[src/rtl/proc_controller_pkg.sv]
// Shared types and constants for the six-instruction processor control unit.
package proc_pkg;

    localparam int IR_W   = 16;
    localparam int D_AW   = 8;
    localparam int RF_AW  = 4;
    localparam int ALU_SW = 3;
    localparam int ST_W   = 4;

    typedef enum logic [3:0] {
        OP_NOOP  = 4'd0,
        OP_STORE = 4'd1,
        OP_LOAD  = 4'd2,
        OP_ADD   = 4'd3,
        OP_SUB   = 4'd4,
        OP_HALT  = 4'd5
    } opcode_t;

    typedef enum logic [3:0] {
        S_INIT   = 4'd0,
        S_FETCH  = 4'd1,
        S_DECODE = 4'd2,
        S_LOAD_A = 4'd3,
        S_LOAD_B = 4'd4,
        S_STORE  = 4'd5,
        S_ADD    = 4'd6,
        S_SUB    = 4'd7,
        S_HALT   = 4'd8
    } state_t;

    localparam logic [ALU_SW-1:0] ALU_PASS = 3'b000;
    localparam logic [ALU_SW-1:0] ALU_ADD  = 3'b001;
    localparam logic [ALU_SW-1:0] ALU_SUB  = 3'b010;

    // Instruction field positions: opcode[15:12], A[11:8], B[7:4], W[3:0].
    localparam int OP_LSB    = 12;
    localparam int RA_LSB    = 8;
    localparam int RB_LSB    = 4;
    localparam int RW_LSB    = 0;
    localparam int LD_AD_LSB = 4;
    localparam int ST_AD_LSB = 0;

    function automatic logic [3:0] ir_opcode(input logic [IR_W-1:0] ir);
        return ir[OP_LSB +: 4];
    endfunction

    function automatic logic [RF_AW-1:0] ir_field(input logic [IR_W-1:0] ir, input int lsb);
        return ir[lsb +: RF_AW];
    endfunction

    function automatic logic [D_AW-1:0] ir_daddr(input logic [IR_W-1:0] ir, input int lsb);
        return ir[lsb +: D_AW];
    endfunction

endpackage

[src/rtl/proc_controller_if.sv]
// Controller <-> datapath bundle: instruction word in, fetch/decode/execute controls out.
interface proc_controller_if;
    import proc_pkg::*;

    logic [IR_W-1:0]   IR;
    logic              PC_clr;
    logic              PC_up;
    logic              IM_re;
    logic              IR_Id;
    logic [D_AW-1:0]   D_addr;
    logic              D_wr;
    logic              RF_s;
    logic [RF_AW-1:0]  RF_W_addr;
    logic              RF_W_en;
    logic [RF_AW-1:0]  RF_Ra_addr;
    logic [RF_AW-1:0]  RF_Rb_addr;
    logic [ALU_SW-1:0] ALU_s0;
    logic              Halted;
    logic [ST_W-1:0]   State;

    modport master (
        input  IR,
        output PC_clr, PC_up, IM_re, IR_Id, D_addr, D_wr, RF_s, RF_W_addr,
               RF_W_en, RF_Ra_addr, RF_Rb_addr, ALU_s0, Halted, State
    );

    modport slave (
        output IR,
        input  PC_clr, PC_up, IM_re, IR_Id, D_addr, D_wr, RF_s, RF_W_addr,
               RF_W_en, RF_Ra_addr, RF_Rb_addr, ALU_s0, Halted, State
    );

endinterface

[src/rtl/proc_controller.sv]
// Moore FSM sequencing fetch/decode/execute; strobes decode from the state register
// so an asynchronous reset drops any pending write immediately.
module proc_controller
    import proc_pkg::*;
(
    input  logic             Clk,
    input  logic             ResetN,
    proc_controller_if.master bus
);

    state_t state_r;
    state_t next_state_s;

    // State register with asynchronous abort to INIT.
    always_ff @(posedge Clk or negedge ResetN) begin
        if (!ResetN) begin
            state_r <= S_INIT;
        end else begin
            state_r <= next_state_s;
        end
    end

    // Next-state logic; NOOP and illegal opcodes go straight back to FETCH.
    always_comb begin
        next_state_s = S_INIT;
        case (state_r)
            S_INIT:   next_state_s = S_FETCH;
            S_FETCH:  next_state_s = S_DECODE;
            S_DECODE: begin
                case (ir_opcode(bus.IR))
                    OP_STORE: next_state_s = S_STORE;
                    OP_LOAD:  next_state_s = S_LOAD_A;
                    OP_ADD:   next_state_s = S_ADD;
                    OP_SUB:   next_state_s = S_SUB;
                    OP_HALT:  next_state_s = S_HALT;
                    default:  next_state_s = S_FETCH;
                endcase
            end
            S_LOAD_A: next_state_s = S_LOAD_B;
            S_LOAD_B: next_state_s = S_FETCH;
            S_STORE:  next_state_s = S_FETCH;
            S_ADD:    next_state_s = S_FETCH;
            S_SUB:    next_state_s = S_FETCH;
            S_HALT:   next_state_s = S_HALT;
            default:  next_state_s = S_INIT;
        endcase
    end

    // Moore output decode; address fields are only driven in the states that use them.
    always_comb begin
        bus.PC_clr     = 1'b0;
        bus.PC_up      = 1'b0;
        bus.IM_re      = 1'b0;
        bus.IR_Id      = 1'b0;
        bus.D_addr     = {D_AW{1'b0}};
        bus.D_wr       = 1'b0;
        bus.RF_s       = 1'b0;
        bus.RF_W_addr  = {RF_AW{1'b0}};
        bus.RF_W_en    = 1'b0;
        bus.RF_Ra_addr = {RF_AW{1'b0}};
        bus.RF_Rb_addr = {RF_AW{1'b0}};
        bus.ALU_s0     = ALU_PASS;
        bus.Halted     = 1'b0;
        case (state_r)
            S_INIT: begin
                bus.PC_clr = 1'b1;
            end
            S_FETCH: begin
                bus.PC_up = 1'b1;
                bus.IM_re = 1'b1;
                bus.IR_Id = 1'b1;
            end
            S_LOAD_A, S_LOAD_B: begin
                bus.D_addr    = ir_daddr(bus.IR, LD_AD_LSB);
                bus.RF_W_addr = ir_field(bus.IR, RW_LSB);
                bus.RF_s      = 1'b1;
                bus.RF_W_en   = (state_r == S_LOAD_B);
            end
            S_STORE: begin
                bus.D_addr     = ir_daddr(bus.IR, ST_AD_LSB);
                bus.RF_Ra_addr = ir_field(bus.IR, RA_LSB);
                bus.D_wr       = 1'b1;
            end
            S_ADD, S_SUB: begin
                bus.RF_Ra_addr = ir_field(bus.IR, RA_LSB);
                bus.RF_Rb_addr = ir_field(bus.IR, RB_LSB);
                bus.RF_W_addr  = ir_field(bus.IR, RW_LSB);
                bus.RF_W_en    = 1'b1;
                bus.ALU_s0     = (state_r == S_ADD) ? ALU_ADD : ALU_SUB;
            end
            S_HALT: begin
                bus.Halted = 1'b1;
            end
            default: begin
                bus.PC_clr = 1'b0;
            end
        endcase
    end

    assign bus.State = state_r;

endmodule

[src/flat_wrapper.sv]
// flat-port wrapper written by rule: the top's interface ports become plain ports
module proc_controller_flat import proc_pkg::*;
  (Clk, ResetN, bus_IR, bus_PC_clr, bus_PC_up, bus_IM_re, bus_IR_Id, bus_D_addr, bus_D_wr, bus_RF_s, bus_RF_W_addr, bus_RF_W_en, bus_RF_Ra_addr, bus_RF_Rb_addr, bus_ALU_s0, bus_Halted, bus_State);
  proc_controller_if bus_i ();
  input  logic Clk;
  input  logic ResetN;
  input wire logic [$bits(bus_i.IR)-1:0] bus_IR;
  output wire logic [$bits(bus_i.PC_clr)-1:0] bus_PC_clr;
  output wire logic [$bits(bus_i.PC_up)-1:0] bus_PC_up;
  output wire logic [$bits(bus_i.IM_re)-1:0] bus_IM_re;
  output wire logic [$bits(bus_i.IR_Id)-1:0] bus_IR_Id;
  output wire logic [$bits(bus_i.D_addr)-1:0] bus_D_addr;
  output wire logic [$bits(bus_i.D_wr)-1:0] bus_D_wr;
  output wire logic [$bits(bus_i.RF_s)-1:0] bus_RF_s;
  output wire logic [$bits(bus_i.RF_W_addr)-1:0] bus_RF_W_addr;
  output wire logic [$bits(bus_i.RF_W_en)-1:0] bus_RF_W_en;
  output wire logic [$bits(bus_i.RF_Ra_addr)-1:0] bus_RF_Ra_addr;
  output wire logic [$bits(bus_i.RF_Rb_addr)-1:0] bus_RF_Rb_addr;
  output wire logic [$bits(bus_i.ALU_s0)-1:0] bus_ALU_s0;
  output wire logic [$bits(bus_i.Halted)-1:0] bus_Halted;
  output wire logic [$bits(bus_i.State)-1:0] bus_State;
  assign bus_i.IR = bus_IR;
  assign bus_PC_clr = bus_i.PC_clr;
  assign bus_PC_up = bus_i.PC_up;
  assign bus_IM_re = bus_i.IM_re;
  assign bus_IR_Id = bus_i.IR_Id;
  assign bus_D_addr = bus_i.D_addr;
  assign bus_D_wr = bus_i.D_wr;
  assign bus_RF_s = bus_i.RF_s;
  assign bus_RF_W_addr = bus_i.RF_W_addr;
  assign bus_RF_W_en = bus_i.RF_W_en;
  assign bus_RF_Ra_addr = bus_i.RF_Ra_addr;
  assign bus_RF_Rb_addr = bus_i.RF_Rb_addr;
  assign bus_ALU_s0 = bus_i.ALU_s0;
  assign bus_Halted = bus_i.Halted;
  assign bus_State = bus_i.State;
  proc_controller u_core (.Clk(Clk), .ResetN(ResetN), .bus(bus_i));
endmodule
[config.mk]
export PLATFORM = asap7
export DESIGN_NAME = proc_controller_flat
export DESIGN_NICKNAME = d
export VERILOG_FILES = /design/src/rtl/proc_controller_pkg.sv /design/src/rtl/proc_controller_if.sv /design/src/rtl/proc_controller.sv /design/src/flat_wrapper.sv
export SDC_FILE = /design/constraint.sdc
export NUM_CORES = 1
export LEC_CHECK = 0
export BUFFER_PORTS_ARGS = -buffer_cell BUFx4_ASAP7_75t_R
export CORE_MARGIN = 2.5
export CORE_UTILIZATION = 39
export CORNER = BC
export DETAILED_ROUTE_END_ITERATION = 10
export PLACE_DENSITY = 0.8
export SYNTH_ARGS = -nofsm -noshare
export SYNTH_HDL_FRONTEND = slang
export SYNTH_SLANG_ARGS = --single-unit
[constraint.sdc]
# times in ps, capacitances in fF
create_clock -name Clk -period 210 [get_ports Clk]
set_clock_uncertainty 5 [all_clocks]
set_input_delay 31.5 -clock Clk [delete_from_list [all_inputs] [get_ports Clk]]
set_output_delay 31.5 -clock Clk [all_outputs]
set_load 2 [all_outputs]
==> results.md, run 1 <==
* Result of the run: finished with violations
* Violations in the final reports: negative setup slack
* Critical path start-end classification: reg2out
* Total CTS buffers at 3
* Clock insertion delay at the later pin of the skew report at 25 ps
* Number of detailed-routing iterations run before antenna repair at 2
* Required time of the critical path at 174 ps
* TritonCTS clock tree: done
* Hold slack at 11.69 ps
* Die width at 9.463 um
* Core footprint at 17.71 um^2
* Number of clock sinks at 4
* Register-to-register setup slack at 62 ps
* Clock transition at the register clock pins on the worst setup and hold paths after CTS at 7 ps
* Detailed-route DRC error count at 0
* Clock share of power at 4.8%
* Worst slew margin relative to its limit at 85.87%
* Share of total power in combinational logic at 87.3%
* Family with the most delay on the worst path: flip-flops
* Final estimated routing congestion in global placement at 0.4910
* Area added between synthesis and finish at 99.44%
* Yosys top cell area share at 19.51%
* Cell internal power dissipation at 0.3775 mW
* Post-route insts no fill at 163
* Half-perimeter wire length after detailed placement at 299.8 um
* Final period util at 102.1%
* Pre-CTS setup slack at 11.68 ps
* Max H-tree Level at 1
* Unrepaired setup endpoints after global routing: true
* Worst setup EP type: output pin
* Remaining antenna violation count after routing at 0
* Flip-flop and latch count after synthesis at 4
* Global-route wire length before repair at 511 um
* Proportion of layout cells with a drive suffix above 1 at 81.20%
* Sequential share of the synthesized area at 19.51%
* Wire length per cell at 2.362 um
* Root buffer cell: BUFx2_ASAP7_75t_R
* Startpoint kind of the worst setup timing path: flip-flop
* Number of different library cells in the post-synthesis netlist at 25
* Switching share of total power at 39.72%
* Number of nets in the layout at 153
* Worst path bufs/invs at 1
* Cell-by-cell listing of the critical path: AND3x4 > AO21x2 > AO32x2 > BUFx6f
* Fmax at 4664 MHz
* Die outline area at 89.55 um^2
* Number of pins with negative max-slew slack in the final report at 0
* Remaining global-route overflow at 0
* Vias in the first global route at 932
* Yosys synthesis warning count at 1
* Post-Synthesis Mean Instance Area at 0.1126 um^2
* Maximum vdd drop at 0.01329 V
* Post-Syn Instances at 69
* Final total negative setup slack at -31.21 ps
* Die Y at 9.463 um
* Fraction of power consumed by sequential logic at 8.0%
* Antenna diodes at 0
* Port buffer count at 51
* Number of hold violations in the final report at 0
* Vias at 1009
* Critical path arrival at 178 ps
* Number of placed instances, taps included at 149
* I/O pin total at 53
* DRC violation total after the first TritonRoute iteration at 39
* Critical Path Max Stage Delay at 57 ps
* Library cell with the largest summed area after synthesis: DFFASRHQNx1_ASAP7_75t_R
* Largest fanout on the critical path at 7
* Total routed wirelength at 385 um
* Maximum buffer depth of the clock tree at 2
* PnR worst setup slack at -4.422 ps
* Flip-flop count of the largest register, all copies and words added at 4
* Final Core Density at 87.49%
* Post-synth design cell area at 7.771 um^2
* Power per cell area at 40410 nW/um^2
* Worst Tran Pin Value at 45.21 ps
* Switching power of the nets at 0.2488 mW
* Starting density of the core at 43.87%
* Leading post-synthesis cells by cell area: DFFASRHQNx1_ASAP7_75t_R, AND2x2_ASAP7_75t_R, AO32x2_ASAP7_75t_R
* Final setup violation count at 8
* Leak Pwr at 11.44 nW
* Worst hold-check path type: in2async
* Max-cap violations at 0
* Count of standard-cell rows at 15
* Cell with the largest stage delay on the worst path: DFFASRHQNx1_ASAP7_75t_R
* Largest net degree at the start of global routing at 17
* GRT Overall Usage at 4.599%
* Time the final worst path needs with I/O delays and setup at 214.4 ps
* Via/cell ratio at 6.190
## per-layer routing
layer,wire (um),part of all wire [%],GRT usage (%),vias to the layer above
M1,-,-,-,370
M2,105,27,6.622,506
M3,190,49,9.166,93
M4,43,11,3.059,40
M5,44,11,3.922,0
M6,0,0,0,0
M7,0,0,0,-
## power groups by stage
stage | logic (mW) | clock network [mW] | registers [mW]
3_5_place_dp | 0.454 | 0 | 0.0555
4_1_cts | 0.475 | 0.0300 | 0.0543
5_1_grt | 0.564 | 0.0311 | 0.0504
2_1_floorplan | 0.268 | 0 | 0.0579
3_3_place_gp | 0.451 | 0 | 0.0557
6_report | 0.547 | 0.0299 | 0.0499
## kinds of logic (layout without fill, tap and decap cells)
logic type,count (synthesis),after routing,synth area share (%)
other cells,2,5,1.126
simple gates,29,29,34.71
flops,4,4,19.51
compound gates,17,18,26.08
buf+inv,16,76,16.51
xor+xnor,1,1,2.064
## synth_stat cells, drive strengths merged
cell type,count
XNOR2,1
AND2,16
INV,8
OR5,1
BUF,8
AND3,4
AO32,9
AND4,5
OAI21,1
OR3,1
DFFASRHQN,4
TIEHI,1
NAND2,2
OA21,1
AO21,2
TIELO,1
AOI21,1
OA211,3
## cells in the final DEF (no fill, tap or decap)
| master | synthesis | final |
|---|---|---|
| NAND2x1_ASAP7_75t_R | 2 | 2 |
| AND3x1_ASAP7_75t_R | 4 | 1 |
| OA21x2_ASAP7_75t_R | 1 | 1 |
| INVx4_ASAP7_75t_R | 1 | 1 |
| AO32x1_ASAP7_75t_R | 1 | 1 |
| OAI21x1_ASAP7_75t_R | 1 | 1 |
| INVx8_ASAP7_75t_R | 1 | 1 |
| AOI21x1_ASAP7_75t_R | 1 | 1 |
| TIELOx1_ASAP7_75t_R | 1 | 1 |
| BUFx4_ASAP7_75t_R | 0 | 39 |
| BUFx2_ASAP7_75t_R | 5 | 4 |
| BUFx4f_ASAP7_75t_R | 0 | 4 |
| BUFx6f_ASAP7_75t_R | 2 | 12 |
| AND3x2_ASAP7_75t_R | 0 | 2 |
| TIEHIx1_ASAP7_75t_R | 1 | 4 |
| OR5x1_ASAP7_75t_R | 1 | 1 |
| AO32x2_ASAP7_75t_R | 8 | 8 |
| AND4x1_ASAP7_75t_R | 1 | 1 |
| DFFASRHQNx1_ASAP7_75t_R | 4 | 4 |
| AO21x2_ASAP7_75t_R | 0 | 1 |
| INVx1_ASAP7_75t_R | 5 | 5 |
| AND3x4_ASAP7_75t_R | 0 | 1 |
| XNOR2x2_ASAP7_75t_R | 1 | 1 |
| OA211x2_ASAP7_75t_R | 3 | 3 |
| INVx2_ASAP7_75t_R | 1 | 2 |
| AND4x2_ASAP7_75t_R | 4 | 4 |
| AND2x2_ASAP7_75t_R | 16 | 16 |
| OR3x1_ASAP7_75t_R | 1 | 1 |
| BUFx3_ASAP7_75t_R | 0 | 8 |
| AO21x1_ASAP7_75t_R | 2 | 2 |
## cell type report
cell class | instances | area, um^2
repair inverters | 1 | 0.05832
well taps | 30 | 0.8748
repair buffers | 64 | 6.969
fillers | 77 | 2.216
clock buffers | 3 | 0.2187
flip-flops and latches | 4 | 1.516
tie cells | 5 | 0.2187
multi-input cells | 48 | 5.132
inverters | 8 | 0.5103
## per-stage QoR
step | power (mW) | area, um^2
6_report | 0.6263 | 15.50
5_1_grt | 0.6450 | 15.50
4_1_cts | 0.5595 | 14.39
3_5_place_dp | 0.5096 | 13.62
3_3_place_gp | 0.5065 | 13.62
2_1_floorplan | 0.3261 | 7.902
## path summary, 6_finish.rpt
path	end	startpoint	cells after the start
max	bus_D_addr[3]	u_core.bus.State[3]	4
min	u_core.bus.State[1]	ResetN	2
max reg2reg	u_core.bus.State[0]	u_core.bus.State[2]	4
min reg2reg	u_core.bus.State[2]	u_core.bus.State[2]	2
max in group asynchronous	u_core.bus.State[0]	ResetN	2
min in group Clk	u_core.bus.State[2]	bus_IR[15]	3
## what timing repair did
item / CTS / global route
cloned: 1 / 1
hold endpoints to repair: 4 / 0
setup buffers: 4 / 4
hold buffers: 1 / 0
pin swaps: 2 / 16
endpoints found under the setup margin: 22 / 26
gates resized for setup: 3 / 25
Note: power is estimated with default switching activity, not from simulation.
==> run 2, diff against run 1 <==
--- a/config.mk
+++ b/config.mk
@@ -6,6 +6,7 @@
 export NUM_CORES = 1
 export LEC_CHECK = 0
 export BUFFER_PORTS_ARGS = -buffer_cell BUFx4_ASAP7_75t_R
+export CORE_ASPECT_RATIO = 1.2
 export CORE_MARGIN = 2.5
 export CORE_UTILIZATION = 39
 export CORNER = BC
==> constraint.sdc (replaced) <==
# times in ps, capacitances in fF
create_clock -name Clk -period 210 [get_ports Clk]
set_clock_uncertainty 5 [all_clocks]
set_input_delay 31.5 -clock Clk [delete_from_list [all_inputs] [get_ports Clk]]
set_output_delay 31.5 -clock Clk [all_outputs]
set_load 10 [all_outputs]
==> run 2 against run 1 <==
  * The run still ends with negative setup slack unresolved
  * Design area up 3.7%
  * Sequential share of layout area is 0.35 points lower
  * Global-route usage up 0.19 points
  * Sequential cell count unchanged
  * Highest routed layer unchanged
  * Clock power about the same
  * Largest power group unchanged
  * Register-to-register slack improved by 2 ps
  * Total power grew 45%
  * Count of clock-buffer cells in the layout unchanged
==> results.md, run 2 (synthesis gave the netlist of run 1 again) <==
* Result of the run: finished with violations
* Violations in the final reports: negative setup slack
* Maximum vdd drop at 0.01892 V (+42%)
* Die Y at 9.889 um (+4.5%)
* Via/cell ratio at 5.795 (-6.4%)
* Startpoint kind of the worst setup timing path: flip-flop
* Register area at 1.516 um^2 (unchanged)
* Largest net degree at the start of global routing at 17 (unchanged)
* Startpoint of the worst-slack reg-to-reg timing path: u_core.bus.State[1]
* Starting density of the core at 42.37% (-1.5 points)
* GRT Overall Usage at 4.791% (+0.19 points)
* Die width at 9.074 um (-4.1%)
* Final period util at 102.2% (about the same)
* Worst setup EP type: output pin
* Proportion of layout cells with a drive suffix above 1 at 81.82% (+0.62 points)
* Max H-tree Level at 1 (unchanged)
* Worst Reg-to-Reg Cells at 4 (unchanged)
* Detailed-route DRC error count at 0 (unchanged)
* Global-route wire length before repair at 513 um (+0.39%)
* TritonCTS clock tree: done
* Vias at 962 (-4.7%)
* Die outline area at 89.73 um^2 (+0.21%)
* Core footprint at 18.34 um^2 (+3.5%)
* Share of total power in combinational logic at 90.9% (+3.6 points)
* Most used cells in the layout excluding fill and tap cells: BUFx4_ASAP7_75t_R, AND2x2_ASAP7_75t_R, BUFx6f_ASAP7_75t_R
* Number of nets in the layout at 152 (-0.65%)
* Total CTS buffers at 3 (unchanged)
* Critical path arrival at 178 ps (about the same)
* Register-to-register setup slack at 64 ps (+2 ps)
* Power per cell area at 56690 nW/um^2 (+40%)
* Final Total Pwr at 0.9108 mW (+45%)
* Half-perimeter wire length after detailed placement at 303.7 um (+1.3%)
* Flip-flop count of the largest register, all copies and words added at 4 (unchanged)
* Remaining antenna violation count after routing at 0 (unchanged)
* Number of pins with negative max-slew slack in the final report at 0 (unchanged)
* Final Core Density at 87.60% (+0.11 points)
* Clock insertion delay at the later pin of the skew report at 25 ps (about the same)
* PnR worst setup slack at -4.606 ps (-0.1836 ps)
* Final standard cell area without fillers at 16.07 um^2 (+3.7%)
* Number of detailed-routing iterations run before antenna repair at 2 (unchanged)
* Area added between synthesis and finish at 106.8%
* Placed cell areas at 13.97 um^2 (+2.6%)
* Time the final worst path needs with I/O delays and setup at 214.6 ps (+0.1836 ps)
* Final estimated routing congestion in global placement at 0.5253 (+7.0%)
* Fraction of power consumed by sequential logic at 5.8% (-2.2 points)
* Worst slew margin relative to its limit at 87.43% (+1.6 points)
* Filler Cell Count at 72 (-6.5%)
* Maximum buffer depth of the clock tree at 2 (unchanged)
* Remaining global-route overflow at 0 (unchanged)
* Leading cell type in the layout, fill and taps excluded: BUFx4_ASAP7_75t_R
* DRC violation total after the first TritonRoute iteration at 17 (-56%)
* Final total negative setup slack at -42.99 ps (-11.79 ps)
* Vias in the first global route at 905 (-2.9%)
* Root buffer cell: BUFx2_ASAP7_75t_R
* Unrepaired setup endpoints after global routing: true
* WL M4 at 45 um (+4.7%)
* Area of combinational cells with multiple inputs at 5.468 um^2 (+6.5%)
* Clock transition at the register clock pins on the worst setup and hold paths after CTS at 7 ps (about the same)
* Switching power of the nets at 0.5132 mW (+110%)
* Critical path start-end classification: reg2out
* Number of hold violations in the final report at 0 (unchanged)
* Fmax at 4660 MHz (about the same)
* Cell internal power dissipation at 0.3976 mW (+5.3%)
* Number of clock sinks at 4 (unchanged)
* Leak Pwr at 12.12 nW (+6.0%)
* Required time of the critical path at 174 ps (about the same)
* Clock share of power at 3.3% (-1.5 points)
* Wire length per cell at 2.307 um (-2.3%)
* Wl on M2 at 117 um (+11%)
* Total routed wirelength at 383 um (-0.52%)
* Max-cap violations at 0 (unchanged)
* Switching share of total power at 56.34% (+17 points)
* M3 WL post-DR at 187 um (-1.6%)
* I/O pin total at 53 (unchanged)
* Worst Tran Pin Value at 40.21 ps (-4.991 ps)
* Largest fanout on the critical path at 4 (-3)
* Final setup violation count at 12 (+4)
* Worst hold-check path type: in2async
* Antenna diodes at 0 (unchanged)
* Count of standard-cell rows at 17 (+2)
* Terminus of the critical flop-to-flop path: u_core.bus.State[0]
* Port buffer count at 51 (unchanged)
[run 2: cell types whose count changed in the layout (fill, tap and decap cells not counted)]
cell / delta
AO21x2_ASAP7_75t_R: +1
AND2x2_ASAP7_75t_R: -2
BUFx3_ASAP7_75t_R: +2
AND3x2_ASAP7_75t_R: -2
INVx2_ASAP7_75t_R: -1
AO21x1_ASAP7_75t_R: -1
BUFx4_ASAP7_75t_R: -12
BUFx6f_ASAP7_75t_R: +2
AND3x4_ASAP7_75t_R: +2
AND2x4_ASAP7_75t_R: +2
BUFx4f_ASAP7_75t_R: +8
[run 2: cell type report]
| type | count | area share, % |
|---|---|---|
| repair buffers | 64 | 44.46 |
| inverters | 8 | 3.176 |
| tie cells | 5 | 1.361 |
| flip-flops and latches | 4 | 9.437 |
| multi-input cells | 48 | 34.03 |
| clock buffers | 3 | 1.361 |
| well taps | 34 | 6.171 |
[run 2: critical path, cell delays in order (launching register included)]
cell                     delay (ps)
DFFASRHQNx1_ASAP7_75t_R          42
BUFx6f_ASAP7_75t_R               18
BUFx3_ASAP7_75t_R                15
NAND2x1_ASAP7_75t_R               8
OA211x2_ASAP7_75t_R              33
AND2x2_ASAP7_75t_R               18
BUFx6f_ASAP7_75t_R               16
[run 2: metal layers]
metal,GRT usage (%),share of wire [%]
M4,2.992,12
M2,7.661,31
M7,0,0
M5,3.163,8.6
M6,0,0
M3,9.680,49
[run 2: metrics by stage]
stage,cells,hold slack (ps),setup WS [ps]
global route,166,7.296,-9.952
floorplan,72,9.597,-0.6345
global placement,155,24.89,8.119
detailed placement,155,25.08,6.395
CTS,163,8.548,-2.687
finish,166,8.944,-4.606
[run 2: worst max-delay path by stage]
stage / start / endpoint / slack (ps) / cells after the start
CTS: u_core.bus.State[1] / bus_D_addr[7] / -3 / 6
floorplan: u_core.bus.State[0] / bus_IR_Id / -0.6 / 5
global route: u_core.bus.State[1] / bus_RF_W_addr[0] / -10 / 6
finish: u_core.bus.State[1] / bus_RF_W_addr[2] / -5 / 6
detailed placement: u_core.bus.State[1] / bus_D_addr[7] / 6 / 6
global placement: u_core.bus.State[1] / bus_D_addr[1] / 8 / 6
[run 2: what timing repair did]
| action | 4_1_cts | 5_1_grt |
|---|---|---|
| pin swaps | 7 | 6 |
| setup buffers | 3 | 3 |
| gates resized for setup | 25 | 21 |
| cloned | 1 | 0 |
| setup endpoints to repair | 27 | 24 |
| endpoints found under the hold margin | 4 | 0 |
| hold buffers | 1 | 0 |
[run 2: power by group through the flow]
stage	sequential [mW]	combinational [mW]	clock, mW
after floorplan	0.0586	0.538	0
after global placement	0.0536	0.724	0
after detailed placement	0.0537	0.726	0
after CTS	0.0523	0.784	0.0305
after global routing	0.0535	0.847	0.0337
final	0.0527	0.828	0.0302
